<file path="src/rtl/mc_pkg.sv">
// Shared types and encodings for the multicycle MIPS control unit.
package mc_pkg;

  typedef enum logic [3:0] {
    S_FETCH,
    S_DECODE,
    S_MEMADR,
    S_MEMRD,
    S_MEMWB,
    S_MEMWR,
    S_RTYPE_EX,
    S_ALU_WB,
    S_BRANCH,
    S_ADDI_EX,
    S_ADDI_WB,
    S_JUMP,
    S_FAULT
  } state_e;

  // Opcodes (IR[31:26])
  localparam logic [5:0] OP_RTYPE = 6'b000000;
  localparam logic [5:0] OP_LW    = 6'b100011;
  localparam logic [5:0] OP_SW    = 6'b101011;
  localparam logic [5:0] OP_BEQ   = 6'b000100;
  localparam logic [5:0] OP_BNE   = 6'b000101;
  localparam logic [5:0] OP_ADDI  = 6'b001000;
  localparam logic [5:0] OP_J     = 6'b000010;

  // R-type funct codes (IR[5:0])
  localparam logic [5:0] F_ADD  = 6'b100000;
  localparam logic [5:0] F_SUB  = 6'b100010;
  localparam logic [5:0] F_AND  = 6'b100100;
  localparam logic [5:0] F_OR   = 6'b100101;
  localparam logic [5:0] F_SLT  = 6'b101010;
  localparam logic [5:0] F_SLLV = 6'b000100;
  localparam logic [5:0] F_SRLV = 6'b000110;
  localparam logic [5:0] F_SRAV = 6'b000111;
  localparam logic [5:0] F_SLL  = 6'b000000;
  localparam logic [5:0] F_SRL  = 6'b000010;
  localparam logic [5:0] F_SRA  = 6'b000011;

  // ALUControl codes (4-bit core, zero-extended at the top)
  localparam logic [3:0] ALU_AND  = 4'b0000;
  localparam logic [3:0] ALU_OR   = 4'b0001;
  localparam logic [3:0] ALU_ADD  = 4'b0010;
  localparam logic [3:0] ALU_SLLV = 4'b0011;
  localparam logic [3:0] ALU_SRLV = 4'b0101;
  localparam logic [3:0] ALU_SUB  = 4'b0110;
  localparam logic [3:0] ALU_SLT  = 4'b0111;
  localparam logic [3:0] ALU_SRAV = 4'b1000;
  localparam logic [3:0] ALU_SLL  = 4'b1011;
  localparam logic [3:0] ALU_SRA  = 4'b1100;
  localparam logic [3:0] ALU_SRL  = 4'b1101;

  // What the FSM asks of the ALU decoder
  typedef enum logic [1:0] {
    ALUOP_ADD   = 2'b00,
    ALUOP_SUB   = 2'b01,
    ALUOP_FUNCT = 2'b10
  } aluop_e;

  typedef enum logic [1:0] {
    SRCB_B      = 2'b00,
    SRCB_FOUR   = 2'b01,
    SRCB_IMM    = 2'b10,
    SRCB_IMM_SH = 2'b11
  } srcb_e;

  typedef enum logic [1:0] {
    PCSRC_ALU    = 2'b00,
    PCSRC_ALUOUT = 2'b01,
    PCSRC_JUMP   = 2'b10
  } pcsrc_e;

  typedef enum logic [1:0] {
    FC_NONE          = 2'b00,
    FC_ILLEGAL_OP    = 2'b01,
    FC_TIMEOUT       = 2'b10,
    FC_ILLEGAL_FUNCT = 2'b11
  } fault_e;

endpackage

</file>
<file path="src/rtl/mc_alu_decode.sv">
// ALU decoder: maps the FSM's ALU request and the R-type funct field to an
// ALUControl code, the shift-by-shamt select, and a legal-funct flag.
module mc_alu_decode
  import mc_pkg::*;
(
  input  aluop_e      i_alu_op,
  input  logic [5:0]  i_funct,
  output logic [3:0]  o_alu_ctl,
  output logic        o_shamt_c,
  output logic        o_funct_valid
);

  logic [3:0] w_fn_ctl;
  logic       w_fn_shamt;

  // Funct lookup, then select by what the FSM is asking for.
  always_comb begin
    // NOTE: every output of a combinational block gets a default first so no path leaves it unassigned (which would infer a latch).
    w_fn_ctl      = ALU_ADD;
    w_fn_shamt    = 1'b0;
    o_funct_valid = 1'b1;
    case (i_funct)
      F_ADD:   w_fn_ctl = ALU_ADD;
      F_SUB:   w_fn_ctl = ALU_SUB;
      F_AND:   w_fn_ctl = ALU_AND;
      F_OR:    w_fn_ctl = ALU_OR;
      F_SLT:   w_fn_ctl = ALU_SLT;
      F_SLLV:  w_fn_ctl = ALU_SLLV;
      F_SRLV:  w_fn_ctl = ALU_SRLV;
      F_SRAV:  w_fn_ctl = ALU_SRAV;
      F_SLL:   begin w_fn_ctl = ALU_SLL; w_fn_shamt = 1'b1; end
      F_SRL:   begin w_fn_ctl = ALU_SRL; w_fn_shamt = 1'b1; end
      F_SRA:   begin w_fn_ctl = ALU_SRA; w_fn_shamt = 1'b1; end
      default: o_funct_valid = 1'b0;
    endcase

    o_alu_ctl = ALU_ADD;
    o_shamt_c = 1'b0;
    case (i_alu_op)
      ALUOP_SUB:   o_alu_ctl = ALU_SUB;
      ALUOP_FUNCT: begin o_alu_ctl = w_fn_ctl; o_shamt_c = w_fn_shamt; end
      default:     o_alu_ctl = ALU_ADD;
    endcase
  end

endmodule

</file>
<file path="src/rtl/mc_ctrl_hs.sv">
// Multicycle MIPS control unit with memory ready handshake, memory wait
// timeout, fault trapping and a per-instruction retire pulse.
module mc_ctrl_hs
  import mc_pkg::*;
#(
  parameter int ALUCTL_W    = 4,
  parameter int MEM_TIMEOUT = 16,
  parameter int TRAP_FAULT  = 1
) (
  input  logic                clk,
  input  logic                reset,
  input  logic [5:0]          Opcode,
  input  logic [5:0]          Funct,
  input  logic                Zero,
  input  logic                mem_ready,
  output logic                mem_req,
  output logic                IorD,
  output logic                MemWrite,
  output logic                IRWrite,
  output logic                PCEn,
  output logic [1:0]          PCSrc,
  output logic                ALUSrcA,
  output logic [1:0]          ALUSrcB,
  output logic [ALUCTL_W-1:0] ALUControl,
  output logic                shamt_c,
  output logic                RegWrite,
  output logic                RegDst,
  output logic                MemToReg,
  output logic                retire,
  output logic [1:0]          fault_cause
);

  // Counter wide enough to reach MEM_TIMEOUT; with no timeout it simply saturates.
  localparam int                CNT_W     = (MEM_TIMEOUT < 2) ? 1 : $clog2(MEM_TIMEOUT + 1);
  localparam logic [CNT_W-1:0]  CNT_LIMIT = CNT_W'(MEM_TIMEOUT);

  state_e           r_state;
  logic [CNT_W-1:0] r_wait_cnt;
  logic [1:0]       r_fault_cause;

  logic             w_wait_state;
  logic             w_timeout;
  aluop_e           w_alu_op;
  logic [3:0]       w_alu_ctl;
  logic             w_shamt_c;
  logic             w_funct_valid;

  assign w_wait_state = (r_state == S_FETCH) || (r_state == S_MEMRD) || (r_state == S_MEMWR);
  // mem_ready on the limit cycle wins over the timeout.
  assign w_timeout    = (MEM_TIMEOUT != 0) && w_wait_state && !mem_ready &&
                        (r_wait_cnt == CNT_LIMIT);

  mc_alu_decode u_alu_decode (
    .i_alu_op      (w_alu_op),
    .i_funct       (Funct),
    .o_alu_ctl     (w_alu_ctl),
    .o_shamt_c     (w_shamt_c),
    .o_funct_valid (w_funct_valid)
  );

  // State register, wait counter and fault cause: the whole sequencing of one instruction.
  always_ff @(posedge clk) begin
    // NOTE: sequential state uses non-blocking assignments so every register samples pre-edge values.
    if (reset) begin
      r_state       <= S_FETCH;
      r_wait_cnt    <= '0;
      r_fault_cause <= FC_NONE;
    end else begin
      if (w_wait_state && !mem_ready && !w_timeout) begin
        if (r_wait_cnt != '1) r_wait_cnt <= r_wait_cnt + 1'b1;
      end else begin
        r_wait_cnt <= '0;
      end

      case (r_state)
        S_FETCH: begin
          if (mem_ready) r_state <= S_DECODE;
          else if (w_timeout) begin
            r_state       <= S_FAULT;
            r_fault_cause <= FC_TIMEOUT;
          end
        end
        S_DECODE: begin
          case (Opcode)
            OP_LW, OP_SW:   r_state <= S_MEMADR;
            OP_BEQ, OP_BNE: r_state <= S_BRANCH;
            OP_ADDI:        r_state <= S_ADDI_EX;
            OP_J:           r_state <= S_JUMP;
            OP_RTYPE: begin
              if (w_funct_valid) r_state <= S_RTYPE_EX;
              else begin
                r_state       <= S_FAULT;
                r_fault_cause <= FC_ILLEGAL_FUNCT;
              end
            end
            default: begin
              r_state       <= S_FAULT;
              r_fault_cause <= FC_ILLEGAL_OP;
            end
          endcase
        end
        S_MEMADR:   r_state <= (Opcode == OP_SW) ? S_MEMWR : S_MEMRD;
        S_MEMRD: begin
          if (mem_ready) r_state <= S_MEMWB;
          else if (w_timeout) begin
            r_state       <= S_FAULT;
            r_fault_cause <= FC_TIMEOUT;
          end
        end
        S_MEMWR: begin
          if (mem_ready) r_state <= S_FETCH;
          else if (w_timeout) begin
            r_state       <= S_FAULT;
            r_fault_cause <= FC_TIMEOUT;
          end
        end
        S_RTYPE_EX: r_state <= S_ALU_WB;
        S_ADDI_EX:  r_state <= S_ADDI_WB;
        S_MEMWB, S_ALU_WB, S_BRANCH, S_ADDI_WB, S_JUMP: r_state <= S_FETCH;
        S_FAULT: begin
          if (TRAP_FAULT == 0) begin
            r_state       <= S_FETCH;
            r_fault_cause <= FC_NONE;
          end
        end
        default: r_state <= S_FETCH;
      endcase
    end
  end

  // Datapath controls decoded from the current state (and Zero / mem_ready where they gate a strobe).
  always_comb begin
    mem_req  = 1'b0;
    IorD     = 1'b0;
    MemWrite = 1'b0;
    IRWrite  = 1'b0;
    PCEn     = 1'b0;
    PCSrc    = PCSRC_ALU;
    ALUSrcA  = 1'b0;
    ALUSrcB  = SRCB_B;
    RegWrite = 1'b0;
    RegDst   = 1'b0;
    MemToReg = 1'b0;
    retire   = 1'b0;
    w_alu_op = ALUOP_ADD;
    if (!reset) begin
      case (r_state)
        S_FETCH: begin
          mem_req = 1'b1;
          ALUSrcB = SRCB_FOUR;
          IRWrite = mem_ready;
          PCEn    = mem_ready;
        end
        S_DECODE:   ALUSrcB = SRCB_IMM_SH;
        S_MEMADR: begin
          ALUSrcA = 1'b1;
          ALUSrcB = SRCB_IMM;
        end
        S_MEMRD: begin
          mem_req = 1'b1;
          IorD    = 1'b1;
        end
        S_MEMWB: begin
          RegWrite = 1'b1;
          MemToReg = 1'b1;
          retire   = 1'b1;
        end
        S_MEMWR: begin
          mem_req  = 1'b1;
          IorD     = 1'b1;
          MemWrite = 1'b1;
          retire   = mem_ready;
        end
        S_RTYPE_EX: begin
          ALUSrcA  = 1'b1;
          w_alu_op = ALUOP_FUNCT;
        end
        S_ALU_WB: begin
          RegWrite = 1'b1;
          RegDst   = 1'b1;
          retire   = 1'b1;
        end
        S_BRANCH: begin
          ALUSrcA  = 1'b1;
          w_alu_op = ALUOP_SUB;
          PCSrc    = PCSRC_ALUOUT;
          PCEn     = (Opcode == OP_BNE) ? ~Zero : Zero;
          retire   = 1'b1;
        end
        S_ADDI_EX: begin
          ALUSrcA = 1'b1;
          ALUSrcB = SRCB_IMM;
        end
        S_ADDI_WB: begin
          RegWrite = 1'b1;
          retire   = 1'b1;
        end
        S_JUMP: begin
          PCSrc  = PCSRC_JUMP;
          PCEn   = 1'b1;
          retire = 1'b1;
        end
        default: ;
      endcase
    end
  end

  // Reset forces every output quiet in the cycle it is asserted.
  assign ALUControl  = ALUCTL_W'(w_alu_ctl);
  assign shamt_c     = w_shamt_c;
  assign fault_cause = reset ? FC_NONE : r_fault_cause;

endmodule

</file>
<file path="config.mk">
export PLATFORM = ihp-sg13g2
export DESIGN_NAME = mc_ctrl_hs
export DESIGN_NICKNAME = d
export VERILOG_FILES = /design/src/rtl/mc_pkg.sv /design/src/rtl/mc_alu_decode.sv /design/src/rtl/mc_ctrl_hs.sv
export SDC_FILE = /design/constraint.sdc
export NUM_CORES = 1
export LEC_CHECK = 0
export ABC_CLOCK_PERIOD_IN_PS = 1100
export BUFFER_PORTS_ARGS = -buffer_cell sg13g2_buf_4
export CAP_MARGIN = 20
export CORE_UTILIZATION = 30
export CTS_CLUSTER_DIAMETER = 120
export DETAILED_ROUTE_END_ITERATION = 12
export PLACE_DENSITY_LB_ADDON = 0.08
export SYNTH_ARGS = -nofsm -noshare
export SYNTH_HDL_FRONTEND = slang
export SYNTH_SLANG_ARGS = --single-unit
</file>
<file path="constraint.sdc">
create_clock -name clk -period 1.1 [get_ports clk]
set_input_delay 0.055 -clock clk [delete_from_list [all_inputs] [get_ports clk]]
set_output_delay 0.055 -clock clk [all_outputs]
set_load 0.005 [all_outputs]
</file>
Word-level counts from Yosys, hierarchy flattened --
Index checks and enable logic that the tools add are counted.
Operators by class: add/subtract/negate cells 1, equal/unequal tests 36, multiplexer cells 46, bitwise logic cells 2, reductions and logical operators 24
Operators by type and width (count):
- == test 6 bit (second input constant) | 7
- one-hot mux 4 bit (10 select lines) | 1
- one-hot mux 4 bit (8 select lines) | 1
- == test 6 x 3 -> 1 bit (second input constant) | 5
- 2-to-1 mux 1 bit | 22
- == test 4 bit (second input constant) | 5
- 2-to-1 mux 4 bit | 5
- one-hot mux 4 bit (5 select lines) | 1
- == test 6 x 2 -> 1 bit (second input constant) | 3
- == test 4 x 3 -> 1 bit (second input constant) | 4
- one-hot mux 2 bit (2 select lines) | 4
- 2-to-1 mux 2 bit | 7
- zero test 6 bit | 2
- OR reduction 11 bit | 1
- OR reduction 2 bit | 5
- OR reduction 3 bit | 3
- == test 4 x 2 -> 1 bit (second input constant) | 2
- one-hot mux 4 bit (2 select lines) | 1
- == test 6 x 4 -> 1 bit (second input constant) | 1
- one-hot mux 2 bit (3 select lines) | 1
- OR reduction 6 bit | 1
- adder 5 x 1 -> 5 bit (second input constant) | 1
- == test 5 bit (second input constant) | 1
- inequality test 5 bit (second input constant) | 1
- 18 further kinds | 24
Word-level totals: bits in registers 11, input port bits 16, output and inout bits 21

Depth between registers and ports, before layout --
Gate-level depths: netlist of run 1.
depth after elaboration 9, depth in mapped cells 7

Cells and area by module --
A second synthesis of run 1 with hierarchy kept.
Second synthesis, totals: cell total of the unflattened synthesis 191, area total of the unflattened synthesis 2267.8 µm²
By module, submodules not included:
- mc_ctrl_hs | instances 1, cells an instance 154, area an instance 1905.0 µm², sequential area each 538.9 µm²
- mc_alu_decode | instances 1, cells an instance 37, area an instance 362.8 µm², sequential area each 0.0 µm²

Worst setup path after synthesis of run 1 --
No wires, ideal clock.
kind register to register, start register r_state[2], end register r_fault_cause[1], library setup time 138 ps, arrival time 830 ps, required time 962 ps, setup slack 132 ps, cell stages (with the launch flop) 7, buffers on the path 1, clock period less this slack 968 ps, path through dfrbpq_1 -> buf_8 -> xor2_1 -> a21oi_2 -> nor4_2 -> o21ai_1 -> a221oi_1
On the way: longest elaborated chain between the ends 7, elaborated cells on any way between the ends 16
Ends and longest elaborated chain:
- from (decl) | line mc_ctrl_hs.sv:37 | state_e r_state;
- from (signal assigned) | line mc_ctrl_hs.sv:102 | S_MEMADR: r_state <= (Opcode == OP_SW) ? S_MEMWR : S_MEMRD;
- == test 4 x 2 -> 1 bit or zero test 4 bit (tied branches) | line mc_ctrl_hs.sv:48, mc_ctrl_hs.sv:75
- logical OR 1 bit (2 in a row) | line mc_ctrl_hs.sv:48 | assign w_wait_state = (r_state == S_FETCH) || (r_state == S_MEMRD) || (r_state == S_MEMWR);
- logical AND 1 bit (2 in a row) | line mc_ctrl_hs.sv:50 | assign w_timeout = (MEM_TIMEOUT != 0) && w_wait_state && !mem_ready &&
- inequality test 2 x 1 -> 1 bit (no source line)
- AND reduction 5 bit (no source line)
- to (signal assigned) | line mc_ctrl_hs.sv:67 | r_fault_cause <= FC_NONE;
- to (signal assigned) | line mc_ctrl_hs.sv:80 | r_fault_cause <= FC_TIMEOUT;
- to (signal assigned) | line mc_ctrl_hs.sv:93 | r_fault_cause <= FC_ILLEGAL_FUNCT;
- to (decl) | line mc_ctrl_hs.sv:39 | logic [1:0] r_fault_cause;
Several ways; a longest one is shown, not always the timed one. A chain may end at the register's enable or synchronous reset.

Worst setup path in the final report of run 1 --
start register r_state[2], end output port shamt_c
On the way: longest elaborated chain between the ends 5, elaborated cells on any way between the ends 6
Ends and longest elaborated chain:
- == test 4 bit or == test 4 x 3 -> 1 bit (tied branches) | line mc_ctrl_hs.sv:147 | case (r_state)
- one-hot mux 2 bit (2 select lines) (*) | line mc_ctrl_hs.sv:147
- 2-to-1 mux 2 bit (*) | line mc_ctrl_hs.sv:146 | if (!reset) begin
- == test 2 bit (*) | line mc_alu_decode.sv:39 | case (i_alu_op)
- 2-to-1 mux 1 bit (*) | line mc_alu_decode.sv:39
- to (decl) | line mc_ctrl_hs.sv:25 | output logic shamt_c,
Every way passes the cells marked *; elsewhere a longest branch is shown, timed or not.

==> results of run 1 <==
flip-flops by register name, summed over array words and instances (netlist names):
name / flops
r_fault_cause: 2
r_state: 4
r_wait_cnt: 5
critical path, cell delays in order (launching register included):
cell	delay, ns
dfrbpq_2	0.20
nor2b_2	0.12
nand2_2	0.06
or4_1	0.27
nor4_2	0.15
buf_4	0.12
area by class of cell:
type / count / area, um2 / share of cell area, %
inverter: 14 / 79.8 / 2.31
clock buffer: 3 / 43.5 / 1.26
tie: 11 / 79.8 / 2.31
timing repair buffer: 86 / 1020 / 29.6
clock inverter: 1 / 5.44 / 0.158
multi-input combinational: 161 / 1670 / 48.6
sequential: 11 / 546 / 15.8
power by group:
part / internal (mW) / total [mW] / switching, mW
Clock: 0.104 / 0.208 / 0.105
Combinational: 0.177 / 0.363 / 0.186
Sequential: 0.569 / 0.578 / 0.00969
cells by family (layout without fill, tap and decap cells):
group	Yosys count	in the layout	share of synthesized area, %
multiplexers	1	1	0.786
flip-flops	11	11	23.3
XOR/XNOR	3	3	1.89
AO/OA/AOI/OAI	46	46	19.7
other	1	11	0.314
AND/OR/NAND/NOR	111	111	44.6
buffers and inverters	26	104	9.35
per-layer routing:
metal / part of all wire (%) / GRT usage, % / up-vias
Metal1: - / - / 869
Metal5: 0 / 0 / -
Metal3: 45 / 9.01 / 49
Metal2: 50 / 13.4 / 729
Metal4: 4.6 / 0.0614 / 0
through the flow:
step	power, mW	worst slack (ns)	instances	hold WS, ns	TNS, ns
2_1_floorplan	0.752	0.132	209	0.140	0
3_3_place_gp	0.896	0.0126	268	0.229	0
3_5_place_dp	0.889	0.0381	268	0.226	0
4_1_cts	1.13	-0.0794	283	0.0337	-0.359
5_1_grt	1.21	-0.129	287	0.0395	-1.28
6_report	1.15	-0.0605	287	0.0381	-0.395
cell usage in the layout (no fill, tap or decap), drive strengths merged, types with 2 or more instances in the layout:
cell type	instances
or2	4
o21ai	19
nor2b	12
and3	5
buf	89
nand3b	3
inv	15
a21o	4
xnor2	2
a21oi	19
nor4	6
nor2	24
nand2	19
nor3	14
and2	3
nand2b	4
tiehi	11
nand3	7
a221oi	3
dfrbpq	11
nand4	8
repair_timing:
| action | 4_1_cts | 5_1_grt |
|---|---|---|
| resized for setup | 25 | 22 |
| gates cloned | 0 | 0 |
| setup buffers | 13 | 5 |
| setup endpoints to repair | 12 | 23 |
| pin swaps | 8 | 10 |
worst paths after layout:
kind / start / slack (ns) / endpoint / cells after the start
setup / recovery: r_state[2]$_SDFFE_PP0N_ / -0.06 / shamt_c / 5
hold / removal: reset / 0.04 / r_state[3]$_SDFFE_PP0N_ / 2
setup reg to reg: r_state[1]$_SDFFE_PP0N_ / -0.06 / r_state[3]$_SDFFE_PP0N_ / 7
hold reg to reg: r_wait_cnt[0]$_SDFFE_PP0P_ / 0.29 / r_wait_cnt[0]$_SDFFE_PP0P_ / 1
==> results by group, run 1 <==
Outcome
  • Outcome: finished, violations left
  • Failing checks: setup timing

Final layout
  • N_diodes: 0
  • Post-route cell area: between 3000 and 4000 um2
  • Area grow syn2layout: 49.3%
  • Fill cells: around 450
  • Fin util: 47.5%
  • Layout cell share with drive strength beyond 1: about 33%
  • NumNets Final: ~300

Die
  • Core Area: about 7300 um2
  • Site row count: 22
  • Starting density of the core: between 30% and 40%
  • Die H: around 120 um
  • Die width: approximately 120 um
  • TAP cells: 0
  • Die area: 15100 um2
  • Num ports: 37

CTS
  • # H-tree levels: 1
  • TritonCTS clock tree: done
  • Root Driver: buf_4
  • CTS Hold Bufs: 0
  • Clock sinks: 11
  • Longest Clk Path Bufs: 2
  • Number of buffers created by CTS: 3
  • Register clock-pin slew on the reported worst setup and hold paths: roughly 0.050 ns
  • Clock latency on the worst-skew pair: between 0.15 and 0.2 ns

Yosys
  • Syn Area/Cell: 11.6 um2
  • Top post-synthesis cells by area: dfrbpq_1 (23%), o21ai_1 (7.5%), nor2_1 (7.2%)
  • Cell Area, Synth: around 2300 um2
  • Post-Syn Instances: between 150 and 200
  • Main flop type after synthesis: dfrbpq_1
  • Yosys cell types: 35
  • Top-count cell post-synth: nor2_1
  • Area fraction of the dominant cell type after synthesis: approximately a quarter
  • Register area share after synthesis: 23.3%
  • Seq cells post-synth: 11
  • Post-synth top cells: nor2_1 (23), o21ai_1 (19), a21oi_1 (18)
  • Cell taking the most area after synthesis: dfrbpq_1
  • Yosys warns: 1

GRT
  • Vias in the first global route: between 1500 and 2000
  • Initial antenna violation count: 0
  • Largest net degree at the start of global routing: 9
  • Tot GR Track Use: 5.47%
  • First-pass GRT wire length: approximately 9.6 mm
  • Grt total ovfl: 0

Timing
  • Slew Viols, Final: 0
  • Unrepaired setup endpoints after global routing: true
  • Slew at the pin with the worst max-slew slack: 0.208 ns
  • Final setup fails: 9
  • Max_slew headroom: between 90% and 100%
  • Peak Freq: between 0.8 and 0.9 GHz
  • Final worst path period need: approximately 1.2 ns
  • Final Cycle Share: 106%
  • Final Hold Vio Count: 0
  • Pins over their fanout limit: 0
  • Final worst slack: -0.0605 ns
  • Clk_skew: roughly 0.0073 ns

Place
  • Dpl cell area: around 3000 um2
  • Input/output buffers: 36
  • Routability Congestion: roughly 0.51
  • Post-DP HPWL: ~4.9 mm

Routing
  • Via-to-Cell Ratio: ~5.7
  • Via count: 1647
  • Drt drc: 0
  • Wl on Metal2: about 3.2 mm
  • Drt wl/cell: between 20 and 25 um
  • Final WL: 6.31 mm
  • Iteration-0 DRC Markers: 80
  • Metal3 WL post-DR: 2.86 mm
  • Post-route antenna net violation count: 0
  • Drt first pass iters: 4
  • WL Metal4: 292 um

Worst setup path
  • CP startpoint kind: register
  • Arrival time of the worst setup path: around 1.1 ns
  • Worst setup path class: reg2out
  • Max FO, Critical Path: 5
  • Worst Setup End Kind: output port
  • Worst Path Required: ~1.0 ns

Pwr
  • VDD IR max: about 1.5 mV
  • P per Cell Area: 333 nW/um2
  • Leakage power: 258 nW

Hold path
  • Worst hold path class: in2reg

Run
  • Max Cap Viol: 0
(Power assumes the default switching activity.)
==> inputs of run 2 (changes only) <==
--- a/config.mk
+++ b/config.mk
@@ -5,6 +5,7 @@
 export SDC_FILE = /design/constraint.sdc
 export NUM_CORES = 1
 export LEC_CHECK = 0
+export ABC_AREA = 1
 export ABC_CLOCK_PERIOD_IN_PS = 1100
 export BUFFER_PORTS_ARGS = -buffer_cell sg13g2_buf_4
 export CAP_MARGIN = 20
==> results by group, run 2 <==
Worst setup path
  • Worst Path Required: about 1.1 ns
  • Worst Setup End Kind: register
  • CP startpoint kind: register
  • Worst setup path class: reg2reg
  • Critical path's slowest cell: dfrbpq_2
  • Max FO, Critical Path: 4
  • Cells along the critical path: inv_4, buf_1, buf_1, nor3_1, or2_2, a21oi_2, nand2_2, nor2_2, a21oi_2
  • Arrival time of the worst setup path: about 1.1 ns
  • Worst stage delay on the critical path: approximately 0.23 ns
  • Worst reg-to-reg path cell count: 9
  • Worst R2R Start: r_state[3]$_SDFFE_PP0N_
  • CP Buf/Inv Count: 3
  • R2R Setup Slk: 0.04 ns
  • FF-to-FF End: r_state[3]$_SDFFE_PP0N_
  • Top delay family on crit path: simple AND/OR/NAND/NOR gates

Routing
  • Drt wl/cell: 19.2 um
  • Via count: around 1500
  • Iteration-0 DRC Markers: a little under 80
  • Post-route antenna net violation count: 0
  • Drt drc: 0
  • Drt first pass iters: 4
  • Via-to-Cell Ratio: 5.28
  • Final WL: 5.39 mm

Pwr
  • P per Cell Area: approximately 400 nW/um2
  • Clock group share of total power: around 16%
  • Leakage power: between 200 and 300 nW
  • P_sw: ~0.34 mW
  • Pint: ~0.90 mW
  • Combinational share of power: a little over a third
  • Flop pwr share: about half
  • Sw frac: between 20 and 30%
  • VDD IR max: between 4 and 5 mV
  • Power Total: ~1.2 mW

Place
  • Post-DP HPWL: between 4 and 5 mm
  • Dpl cell area: about 2800 um2
  • Input/output buffers: 36
  • Routability Congestion: 0.488
  • Placed cells: approximately 250
  • Setup WS pre-CTS: between 0.02 and 0.025 ns

Timing
  • Final worst slack: around 0.038 ns
  • Peak Freq: between 0.9 and 1 GHz
  • Hold Slack: between 0.1 and 0.15 ns
  • Slew Viols, Final: 0
  • Final worst path period need: 1.06 ns
  • Final Cycle Share: 96.6%
  • Unrepaired setup endpoints after global routing: true
  • Final Hold Vio Count: 0
  • Max_slew headroom: between 90% and 100%
  • Slew at the pin with the worst max-slew slack: 0.204 ns
  • Setup TNS: 0 ns
  • Pins over their fanout limit: 0
  • Clk_skew: 0.00211 ns
  • Final setup fails: 0

Yosys
  • Top post-synthesis cells by area: dfrbpq_1 (25%), nor2_1 (12%), nand3_1 (7.5%)
  • Post-synth top cells: nor2_1 (37), inv_1 (23), nand2_1 (22)
  • XOR/XNOR Fraction of Synth Area: between 2 and 2.5%
  • Seq cells post-synth: 11
  • Compound-Gate Fraction of Synth Area: a little over an eighth
  • Top-count cell post-synth: nor2_1
  • Cell Area, Synth: 2170 um2
  • Main flop type after synthesis: dfrbpq_1
  • Simple-Gate Fraction of Synth Area: 49.4%
  • Largest family of logic cells by synthesized area: simple AND/OR/NAND/NOR gates
  • Cell taking the most area after synthesis: dfrbpq_1
  • Area fraction of the dominant cell type after synthesis: 24.8%
  • Register area share after synthesis: between 20% and 30%
  • Yosys cell types: 27
  • Syn Area/Cell: around 11 um2
  • Yosys warns: 1
  • Post-Syn Instances: between 150 and 200
  • Post-synthesis mux area share: 0%

Run
  • Max Cap Viol: 0

CTS
  • Register clock-pin slew on the reported worst setup and hold paths: 0.05 ns
  • TritonCTS clock tree: done
  • Clock latency on the worst-skew pair: ~0.17 ns
  • Number of buffers created by CTS: 3
  • Root Driver: buf_4
  • Clock sinks: 11
  • Longest Clk Path Bufs: 2
  • # H-tree levels: 1

Die
  • Core Area: 7030 um2
  • Num ports: 37
  • Die area: 14400 um2
  • Site row count: 22
  • TAP cells: 0
  • Starting density of the core: 30.9%
  • Die H: around 120 um
  • Die width: ~120 um

Hold path
  • Worst hold path class: in2reg
  • Hold_sp: mem_ready
  • Min-Delay Endpoint: r_fault_cause[0]$_SDFFE_PP0P_
  • Hold Crit Depth: 3

Final layout
  • Top Registers: r_wait_cnt x5, r_state x4, r_fault_cause x2
  • Area grow syn2layout: 44.3%
  • Largest register by flop count: r_wait_cnt
  • Leading cell type in the layout, fill and taps excluded: buf_4
  • Fin util: 44.6%
  • NumNets Final: a little under 300
  • N_diodes: 0
  • Fill cells: 462
  • Number of flip-flops in the largest register: 5
  • Commonest non-fill, non-tap cells in the layout: buf_4 (39), nor2_1 (32), buf_1 (28)
  • Fin cells: 280
  • Layout cell share with drive strength beyond 1: between 30% and 40%
  • Post-route cell area: 3130 um2

GRT
  • Vias in the first global route: 1429
  • Largest net degree at the start of global routing: 9
  • Initial antenna violation count: 0
  • GR Util Metal2: between 10 and 15%
  • GRT Metal3 Usage: between 8 and 9%
  • Metal4 GRT Util: 0%
  • GRT busiest layer: Metal2
  • Grt total ovfl: 0
  • First-pass GRT wire length: between 8 and 9 mm
  • Tot GR Track Use: between 5 and 6%

Outcome
  • Outcome: complete, no violations
-- run 2: power groups by stage --
stage,logic (mW),clock network (mW),registers [mW]
floorplan,0.205,0,0.604
finish,0.439,0.197,0.604
global placement,0.358,0,0.609
detailed placement,0.352,0,0.609
CTS,0.372,0.203,0.603
global route,0.482,0.215,0.606
-- run 2: what timing repair did --
item,4_1_cts,5_1_grt
setup buffers,7,17
hold endpoints to repair,0,0
hold buffers,0,0
gates resized for setup,9,21
pin swaps,2,14
endpoints found under the setup margin,9,14
-- run 2: layout make-up --
class	count	area [um2]	share of cell area, %
clock buffers	3	43.5	1.39
multi-input cells	154	1470	46.9
tie cells	11	79.8	2.55
repair buffers	69	786	25.1
inverters	31	203	6.49
flip-flops and latches	11	546	17.4
clock inverters	1	5.44	0.174
-- run 2: cell families after synthesis --
logic type                after synthesis
buffers and inverters                  33
other                                   1
xor gates and xnor gates                3
and+or+nand+nor                       123
DFF                                    11
AOI/OAI and AO/OA                      28
-- run 2: layer usage --
layer   routed length [um]  vias up
Metal2                3000      646
Metal5                   0        -
Metal3                2310       27
Metal1                   -      804
Metal4                  78        0
-- run 2: worst max path at each step --
stage | start | endpoint | slack (ns) | cells past startpoint
floorplan | r_state[3]$_SDFFE_PP0N_ | r_state[3]$_SDFFE_PP0N_ | 0.17 | 9
global placement | r_state[2]$_SDFFE_PP0N_ | r_state[3]$_SDFFE_PP0N_ | -0.01 | 9
detailed placement | r_state[2]$_SDFFE_PP0N_ | r_state[0]$_SDFFE_PP0N_ | 0.02 | 8
CTS | r_state[2]$_SDFFE_PP0N_ | retire | 0.003 | 8
global route | r_state[2]$_SDFFE_PP0N_ | retire | -0.04 | 8
finish | r_state[3]$_SDFFE_PP0N_ | r_state[3]$_SDFFE_PP0N_ | 0.04 | 9
-- run 2: tightest hold or removal path, delay by kind of cell --
family / cells / cell delay (ns)
buffers and inverters: 1 / 0.07
AOI/OAI and AO/OA: 2 / 0.15
